$ cat config.mk
export PLATFORM = ihp-sg13g2
export DESIGN_NAME = collision_scanner
export DESIGN_NICKNAME = d
export VERILOG_FILES = /design/src/rtl/hero_pkg.sv /design/src/rtl/priority_enc.sv /design/src/rtl/collision_scanner.sv
export SDC_FILE = /design/constraint.sdc
export NUM_CORES = 1
export LEC_CHECK = 0
export BUFFER_PORTS_ARGS = -buffer_cell sg13g2_buf_2
export CORE_UTILIZATION = 43
export DETAILED_ROUTE_END_ITERATION = 10
export GPL_TIMING_DRIVEN = 1
export PLACE_DENSITY = 0.71
export SYNTH_ARGS = -nofsm -noshare
export SYNTH_HDL_FRONTEND = slang
export SYNTH_SLANG_ARGS = --single-unit
$ cat constraint.sdc
create_clock -name clk -period 1.3 [get_ports clk]
set_input_delay 0.065 -clock clk [delete_from_list [all_inputs] [get_ports clk]]
set_output_delay 0.065 -clock clk [all_outputs]
set_load 0.01 [all_outputs]
$ cat src/rtl/hero_pkg.sv
// Shared definitions for the hero wall-collision logic: scanner FSM encoding
// and default object counts, also used by the collision mux.
package hero_pkg;

    localparam int unsigned NUM_OBJ_DEF = 12;
    localparam int unsigned ACT_W_DEF   = 16;
    localparam int unsigned IDX_W       = 4;

    typedef enum logic [1:0] {
        ST_IDLE = 2'd0,
        ST_SCAN = 2'd1,
        ST_DONE = 2'd2
    } scan_state_e;

endpackage

$ cat src/rtl/priority_enc.sv
// Lowest-set-bit priority encoder: returns the index of the lowest set bit
// of i_vec and whether any bit is set. Purely combinational.
module priority_enc
    import hero_pkg::*;
#(
    parameter int unsigned N = NUM_OBJ_DEF
) (
    input  logic [N-1:0]     i_vec,
    output logic [IDX_W-1:0] o_idx_c,
    output logic             o_valid_c
);

    // Walk from the top down so the lowest set bit is the last to win.
    always_comb begin
        o_idx_c   = '0;
        o_valid_c = 1'b0;
        for (int i = int'(N) - 1; i >= 0; i--) begin
            if (i_vec[i]) begin
                o_idx_c   = IDX_W'(i);
                o_valid_c = 1'b1;
            end
        end
    end

endmodule

$ cat src/rtl/collision_scanner.sv
// Sequentially polls NUM_OBJ wall objects through a one-hot select and
// collects the returned collision flags into a registered hit map.
module collision_scanner
    import hero_pkg::*;
#(
    parameter int unsigned NUM_OBJ = NUM_OBJ_DEF,
    parameter int unsigned ACT_W   = ACT_W_DEF
) (
    input  logic               clk,
    input  logic               rst_n,
    input  logic               start,
    input  logic               coll,
    output logic [ACT_W-1:0]   active,
    output logic               busy,
    output logic               done,
    output logic [NUM_OBJ-1:0] hit_map,
    output logic               any_hit,
    output logic [IDX_W-1:0]   first_hit
);

    scan_state_e        r_state;
    scan_state_e        w_state_nxt;
    logic [IDX_W-1:0]   r_idx;
    logic [IDX_W-1:0]   w_idx_nxt;
    logic [NUM_OBJ-1:0] r_work;
    logic [NUM_OBJ-1:0] w_work_nxt;
    logic [ACT_W-1:0]   w_active;
    logic               w_hit_load;
    logic [IDX_W-1:0]   w_pe_idx;
    logic               w_pe_valid;

    logic [NUM_OBJ-1:0] r_hit_map;
    logic               r_any_hit;
    logic [IDX_W-1:0]   r_first_hit;
    logic               r_busy;
    logic               r_done;

    // Next-state, counter and working-register update; active decodes from r_idx.
    always_comb begin
        w_state_nxt = r_state;
        w_idx_nxt   = r_idx;
        w_work_nxt  = r_work;
        w_active    = '0;
        w_hit_load  = 1'b0;
        case (r_state)
            ST_IDLE: begin
                if (start) begin
                    w_state_nxt = ST_SCAN;
                    w_idx_nxt   = '0;
                    w_work_nxt  = '0;
                end
            end
            ST_SCAN: begin
                w_active   = ACT_W'(1) << r_idx;
                w_work_nxt = r_work | (NUM_OBJ'(coll) << r_idx);
                if (r_idx == IDX_W'(NUM_OBJ - 1)) begin
                    w_state_nxt = ST_DONE;
                    w_hit_load  = 1'b1;
                end else begin
                    w_idx_nxt = r_idx + IDX_W'(1);
                end
            end
            ST_DONE: begin
                w_state_nxt = ST_IDLE;
            end
            default: begin
                w_state_nxt = ST_IDLE;
            end
        endcase
    end

    // Encoder sees the final working map, including the last object's flag.
    priority_enc #(
        .N (NUM_OBJ)
    ) u_priority_enc (
        .i_vec     (w_work_nxt),
        .o_idx_c   (w_pe_idx),
        .o_valid_c (w_pe_valid)
    );

    always_ff @(posedge clk or negedge rst_n) begin
        if (!rst_n) begin
            r_state     <= ST_IDLE;
            r_idx       <= '0;
            r_work      <= '0;
            r_hit_map   <= '0;
            r_any_hit   <= 1'b0;
            r_first_hit <= '0;
            r_busy      <= 1'b0;
            r_done      <= 1'b0;
        end else begin
            r_state <= w_state_nxt;
            r_idx   <= w_idx_nxt;
            r_work  <= w_work_nxt;
            r_busy  <= (w_state_nxt == ST_SCAN);
            r_done  <= (w_state_nxt == ST_DONE);
            if (w_hit_load) begin
                r_hit_map   <= w_work_nxt;
                r_any_hit   <= w_pe_valid;
                r_first_hit <= w_pe_idx;
            end
        end
    end

    assign active    = w_active;
    assign busy      = r_busy;
    assign done      = r_done;
    assign hit_map   = r_hit_map;
    assign any_hit   = r_any_hit;
    assign first_hit = r_first_hit;

endmodule

# After elaboration in Yosys (flattened, before gate mapping)
# Index checks and enable logic that the tools add are counted.
[totals] register_bits=37 input_bits=4 output_inout_bits=35 elab_cells=56
[classes] addsub=1 eq_ne=6 n_shift=2 mux=35 bitwise=1 reduce_logical=3
[op_table] operator="4-bit two-way mux" count=14
[op_table] operator="12-bit one-hot mux with 2 select lines" count=1
[op_table] operator="16-bit two-way mux" count=1
[op_table] operator="1-bit by 4-bit << shifter with 16-bit output (first input constant)" count=1
[op_table] operator="1-bit two-way mux" count=14
[op_table] operator="12-bit two-way mux" count=1
[op_table] operator="12-bit OR" count=1
[op_table] operator="1-bit by 4-bit << shifter with 12-bit output" count=1
[op_table] operator="4-bit one-hot mux with 2 select lines" count=1
[op_table] operator="4-bit by 1-bit adder with 4-bit output (second input constant)" count=1
[op_table] operator="2-bit by 1-bit == test with 1-bit output (second input constant)" count=2
[op_table] operator="4-bit == test (second input constant)" count=1
[op_table] operator="2-bit two-way mux" count=2
[op_table] operator="2-bit inequality test (second input constant)" count=2
[op_table] operator="2-bit one-hot mux with 2 select lines" count=1
[op_table] operator="3-bit AND reduction" count=1
[op_table] operator="2-bit == test (second input constant)" count=1
[op_table] operator="2-bit zero test" count=1
[op_table] operator="2-bit nonzero test" count=1

# Depth between registers and ports, before layout
# Gate-level depths: netlist of run 1.
[depth] depth_word=15 depth_mapped=8

# Cells and area by module
# A second synthesis of run 1 with hierarchy kept.
[unflattened] hier_cells=178 hier_area_um2=3109.8
[modules_own_cells] module="collision_scanner" instances=1 cells_each=153 area_each_um2=2873.9
[modules_own_cells] module="priority_enc" instances=1 cells_each=25 area_each_um2=235.9

# Least setup slack after synthesis of run 1
# OpenSTA, ideal clock, no wires.
[synth_path] path_kind="register -> register" start="register r_state[0]" end="register r_first_hit[3], in the netlist first_hit[3]" setup_time_ns=0.118 arrival_ns=1.083 t_required_ns=1.182 slack_ns=0.099 path_stages_with_launch=9 n_path_buf=2 synth_period_minus_slack_ns=1.201 cell_sequence="dfrbpq_1 or2_1 or2_1 buf_4 buf_8 a22oi_1 nand3_1 o21ai_1 and3_1"
[synth_between] elab_chain_len=14 word_cells_on_any_way=16 classes_between="eq/ne: 1; mux: 14; reduce/logical: 1"
[synth_rtl] element="from (decl)" line_no="collision_scanner.sv:21" rtl="scan_state_e r_state;"
[synth_rtl] element="from (signal assigned)" line_no="collision_scanner.sv:92" rtl="r_state <= w_state_nxt;"
[synth_rtl] element="2-bit by 1-bit == test with 1-bit output or 2-bit zero test (tied branches)" line_no="collision_scanner.sv:45" rtl="case (r_state)"
[synth_rtl] element="12-bit one-hot mux with 2 select lines" line_no="collision_scanner.sv:45"
[synth_rtl] element="4-bit two-way mux (12 in a row)" line_no="priority_enc.sv:18" rtl="if (i_vec[i]) begin"
[synth_rtl] element="to (signal assigned)" line_no="collision_scanner.sv:100" rtl="r_first_hit <= w_pe_idx;"
[synth_rtl] element="to (decl)" line_no="collision_scanner.sv:34" rtl="logic [IDX_W-1:0] r_first_hit;"
# Parallel ways exist; a longest one is shown, timed or not.
# A chain may end at the register's enable or synchronous reset.

# Final worst setup path of run 1
[layout_path] start="register r_state[0]" end="register r_first_hit[0], in the netlist first_hit[0]"
# Same word-level chain as after synthesis.

==> out/metrics.yaml, run 1 <==
drc: 0
first_iter_violations: 86
num_io_pins: 39
synth.distinct_cells: 28
viasPerCell: 5.914
crit_path_start_kind: "flop"
start_util_pct: 44.95
htreeDepth: 3
cpPeakStageDelay_ns: 0.21
antenna_left: 0
avgRoutedWirePerCell_um: 22.96
dr.pass1.iters: 4
clock.fmax_ghz: 0.8136
startpoint: "r_state[0]"
grt_pass1_wl_um: 10430
critPathRequiredTime_ns: 1.40
multi_input_area_um2: 1295
synth_top_area_share_pct: 53.10
regToRegStartpoint: "r_state[0]"
postSynthCellCount: 201
ctsHoldBuffers: 0
synth_fp_nets: 205
drive_gt1_share_pct: 23.02
vias: 1644
cp_cell_sequence: "or2_1, or2_2, a22oi_1, buf_1, and2_1, nand3_1, a22oi_1"
grt_pass1_vias: 1694
crit_top_cell: "a22oi_1"
numPortBuffers: 38
hold_ws_ns: 0.06358
clockBufferDepth: 2
synthTopCellsByArea: "dfrbpq_1 (53%), nor2_1 (6.1%), a22oi_1 (4.4%), o21ai_1 (3.9%), a21oi_1 (3.4%)"
antenna_found_initial: 0
worstMarginPinSlew_ns: 0.2543
nFillCells: 406
drv_slew: 0
setup_slack_ns: 0.07097
die_y_um: 121.7
grt_overflow: 0
clock_latency_ns: 0.22
core_area_um2: 7185
power_leakage_uw: 0.2246
clk_pin_slew_ns: 0.04
fin_crit_sh_pct: 94.54
layout_min_cycle_time_ns: 1.229
slew-limit-headroom_pct: 89.86
well_tap_count: 0
critPathKind: "flop to flop"
dpl_worst_slack_ns: 0.05329
worstPathArrival_ns: 1.33
finalSetupViolCount: 0
post-synth-top-area-cell: "dfrbpq_1"
grt_max_degree: 9
globalRoutemetal3Util_pct: 10.21
wl_um: 6384
synth-warning-count: 1
syn_to_final_growth_pct: 21.40
status: "finished, final reports clean"
cts.sinks: 35
synth_area_um2: 3230
avgSynthCellArea_um2: 16.07
irDropWorstVdd_mv: 10.93
seq_area_um2: 1716
hp-class: "primary input to async pin"
nets: 279
root_buffer: "buf_4"
global_route.usage.metal2_pct: 16.46
cp_max_fo: 7
grt-busiest-layer: "Metal2"
synth-seq-cells: 35
grt_usage_pct: 6.489
rsz0062_at_grt: "yes"
rows: 22
metal4_usage_pct: 0
dpl.cell_count: 260
ys_seq_area_share_pct: 53.10
instances_no_fill: 278
diodes: 0
place_congestion: 0.5000
final_core_util_pct: 54.57
die_w_um: 121.7
die_area_um2: 14800
cts_inserted_buffers: 9
final-hold-violation-count: 0
final_common_cell: "buf_2"
end_kind: "flop"
maxCapViolCount: 0
fin_total_pwr_uw: 4393
tritoncts: "built"
p_per_area_nw_per_um2: 1120
dp_hpwl_um: 4939
slowest_stage: "dfrbpq_2"
drv_fanout: 0
final_cell_mix: "buf_2 (43), dfrbpq_1 (34), buf_1 (30)"
fin_skew_ns: 0.005248
final timing paths:
path | to | slack (ns) | depth (start not counted)
max | first_hit[0] | 0.07 | 7
min | hit_map[10] | 0.06 | 1
max reg2reg | first_hit[0] | 0.07 | 7
min reg2reg | hit_map[0] | 0.29 | 2
max in group asynchronous | first_hit[1] | 0.86 | 3
min in group clk | r_idx[3] | 0.19 | 4
synthesized netlist by cell type (all sizes together):
| cell type | instances |
|---|---|
| o21ai | 14 |
| and2 | 3 |
| dfrbpq | 35 |
| nand3 | 6 |
| nor2b | 6 |
| a221oi | 2 |
| a21o | 4 |
| inv | 20 |
| nand3b | 3 |
| and3 | 3 |
| a21oi | 12 |
| nor2 | 27 |
| or4 | 1 |
| or3 | 2 |
| mux2 | 3 |
| buf | 12 |
| or2 | 6 |
| nor3 | 6 |
| nor4 | 2 |
| nand2 | 13 |
| nand2b | 8 |
| a22oi | 13 |
logic make-up after synthesis:
kind of cell / synth area share [%]
DFF: 53.10
AOI/OAI and AO/OA: 14.14
and+or+nand+nor: 23.32
muxes: 1.686
buffers and inverters: 7.754
layer usage:
metal | part of all wire [%] | wire (um) | vias to the layer above
Metal5 | 0 | 0 | -
Metal2 | 49 | 3126 | 746
Metal1 | - | - | 856
Metal4 | 3.9 | 252 | 0
Metal3 | 47 | 3006 | 42
flip-flops by register name (all words and copies together), names as in the netlist:
name and cells:
hit_map 12, r_work 12, first_hit 4, r_idx 4
any_hit 1, done 1, r_state 1
per-stage QoR:
| stage | area, um2 | setup TNS, ns |
|---|---|---|
| 2_1_floorplan | 3230 | 0 |
| 3_3_place_gp | 3690 | 0 |
| 3_5_place_dp | 3690 | 0 |
| 4_1_cts | 3848 | 0 |
| 5_1_grt | 3921 | -0.02341 |
| 6_report | 3921 | 0 |
worst max-delay path, delay by kind of cell, from the launching register on:
kind / cells / cell delay (ns)
compound gates: 2 / 0.23
buf+inv: 1 / 0.13
flops: 1 / 0.21
simple gates: 4 / 0.53
final cells by class:
| cell class | count | area share (%) |
|---|---|---|
| multi-input combinational | 134 | 33.04 |
| inverter | 20 | 2.915 |
| timing repair buffer | 75 | 16.24 |
| sequential | 35 | 43.78 |
| clock inverter | 5 | 0.6941 |
| clock buffer | 9 | 3.332 |
power by group:
part	total (uW)	internal (uW)	switching (uW)
Sequential	2260	2080	179
Clock	519	265	254
Combinational	1610	711	901
Total	4390	3060	1330
repair_timing:
action | in CTS | in global routing
resized for setup | 0 | 9
endpoints found under the setup margin | 0 | 8
setup buffers | 0 | 4
Note: power is estimated with default switching activity, not from simulation.
==> run 2: changes to the inputs <==
Settings changed: RECOVER_POWER set to 25.
==> run 2 against run 1 <==
Flip-flop and latch count unchanged. First-iteration DRC count unchanged. Clock-buffer cell count is the same. Clock power hardly changed. Maximum frequency hardly changed. Combinational power hardly changed. Sequential power about the same. Via count up 0.30%.
==> out/metrics.yaml, run 2 (synthesized netlist as in run 1, its figures left out) <==
cpPeakStageDelay_ns: 0.21  # about the same
avgRoutedWirePerCell_um: 22.96  # about the same
final-hold-violation-count: 0  # unchanged
slowest_stage: "dfrbpq_2"  # unchanged
clock_latency_ns: 0.22  # about the same
start_util_pct: 44.95  # unchanged
num_io_pins: 39  # unchanged
critical-path-top-delay-family: "simple AND/OR/NAND/NOR gates"  # unchanged
clk_pin_slew_ns: 0.04  # about the same
maxCapViolCount: 0  # unchanged
drive_gt1_share_pct: 22.30  # was 23.02%
clock.fmax_ghz: 0.8135  # was 0.8136 GHz
clockBufferDepth: 2  # unchanged
vias: 1649  # was 1644
drv_slew: 0  # unchanged
die_y_um: 121.7  # unchanged
critPathRequiredTime_ns: 1.40  # about the same
viasPerCell: 5.932  # was 5.914
r2r-end: "first_hit[0]"  # unchanged
drv_fanout: 0  # unchanged
reg2reg_depth: 7  # unchanged
crit_path_start_kind: "flop"  # unchanged
place_congestion: 0.5000  # unchanged
nets: 279  # unchanged
root_buffer: "buf_4"  # unchanged
grt_max_degree: 9  # unchanged
worstPathArrival_ns: 1.33  # about the same
fin_crit_sh_pct: 94.56  # was 94.54%
antenna_found_initial: 0  # unchanged
grt_pass1_wl_um: 10430  # unchanged
wl_um: 6382  # was 6384 um
final_common_cell: "buf_2"  # unchanged
fin_skew_ns: 0.005251  # was 0.005248 ns
rsz0062_at_grt: "yes"  # unchanged
layout_min_cycle_time_ns: 1.229  # about the same
cp_cell_sequence: "or2_1, or2_2, a22oi_1, buf_1, and2_1, nand3_1, a22oi_1"  # unchanged
final_cell_mix: "buf_2 (41), dfrbpq_1 (34), buf_1 (32)"  # was buf_2 (43), dfrbpq_1 (34), buf_1 (30)
regToRegStartpoint: "r_state[0]"  # unchanged
well_tap_count: 0  # unchanged
diodes: 0  # unchanged
tritoncts: "built"  # unchanged
status: "finished, final reports clean"  # unchanged
critPathKind: "flop to flop"  # unchanged
power_leakage_uw: 0.2249  # was 0.2246 uW
first_iter_violations: 86  # unchanged
slew-limit-headroom_pct: 89.86  # unchanged
antenna_left: 0  # unchanged
htreeDepth: 3  # unchanged
core_area_um2: 7185  # unchanged
grt_usage_pct: 6.489  # unchanged
numPortBuffers: 38  # unchanged
reg2reg_slack_ns: 0.07  # about the same
cts.sinks: 35  # unchanged
irDropWorstVdd_mv: 10.92  # was 10.93 mV
dp_hpwl_um: 4939  # unchanged
end_kind: "flop"  # unchanged
fin_total_pwr_uw: 4392  # was 4393 uW
cp_max_fo: 7  # unchanged
crit_top_cell: "a22oi_1"  # unchanged
die_area_um2: 14800  # unchanged
grt_overflow: 0  # unchanged
grt_pass1_vias: 1694  # unchanged
finalSetupViolCount: 0  # unchanged
worstMarginPinSlew_ns: 0.2543  # unchanged
hp-class: "primary input to async pin"  # unchanged
die_w_um: 121.7  # unchanged
hold_ws_ns: 0.1274  # was 0.06358 ns
finalSetupTns_ns: 0  # unchanged
drc: 0  # unchanged
cts_inserted_buffers: 9  # unchanged
dr.pass1.iters: 4  # unchanged
critPathBufInv: 1  # unchanged
rows: 22  # unchanged
p_per_area_nw_per_um2: 1121  # was 1120 nW/um2
syn_to_final_growth_pct: 21.29  # was 21.40%
run 2: changes by cell type in the layout (fill, tap and decap cells not counted):
| cell | change |
|---|---|
| buf_1 | +2 |
| buf_2 | -2 |
run 2: final cells by class:
class,count,area (um2)
flip-flops and latches,35,1716
inverters,20,114.3
clock inverters,5,27.22
multi-input cells,134,1295
clock buffers,9,130.6
fillers,406,3268
repair buffers,75,633.2
run 2: metrics by stage:
step / area [um2] / util [%] / worst slack [ns] / cells
detailed placement: 3690 / 51.36 / 0.05329 / 260
CTS: 3848 / 53.56 / 0.01485 / 274
global placement: 3690 / 51.36 / 0.07722 / 260
floorplan: 3230 / - / 0.09874 / 201
finish: 3917 / 54.52 / 0.07077 / 278
global route: 3917 / 54.52 / -0.02100 / 278
run 2: power by group:
group / internal, uW / switching [uW]
registers: 2080 / 179
clock network: 265 / 254
logic: 711 / 900
run 2: how the worst max path moves through the flow:
stage	start	endpoint	slack, ns	cells past startpoint
floorplan	r_state[0]	first_hit[3]	0.1	8
global placement	r_state[0]	first_hit[3]	0.08	7
detailed placement	r_state[0]	first_hit[3]	0.05	7
CTS	r_idx[2]	active[0]	0.01	5
global route	r_idx[0]	first_hit[3]	-0.02	6
finish	r_state[0]	first_hit[0]	0.07	7
run 2: worst register-to-register path, stage by stage (launching register included):
cell	delay, ns
dfrbpq_2	0.21
or2_1	0.14
or2_2	0.17
a22oi_1	0.13
buf_1	0.13
and2_1	0.13
nand3_1	0.10
a22oi_1	0.10
run 2: what timing repair did:
item / 4_1_cts / 5_1_grt
setup buffers: 0 / 4
hold buffers: 0 / 0
gates resized for setup: 0 / 9
setup endpoints to repair: 0 / 8
run 2: layer usage:
metal   track usage (%)  vias up  wire (um)
Metal1                -      856          -
Metal5                0        -          0
Metal2            16.46      749       3092
Metal3            10.21       44       3005
Metal4                0        0        283
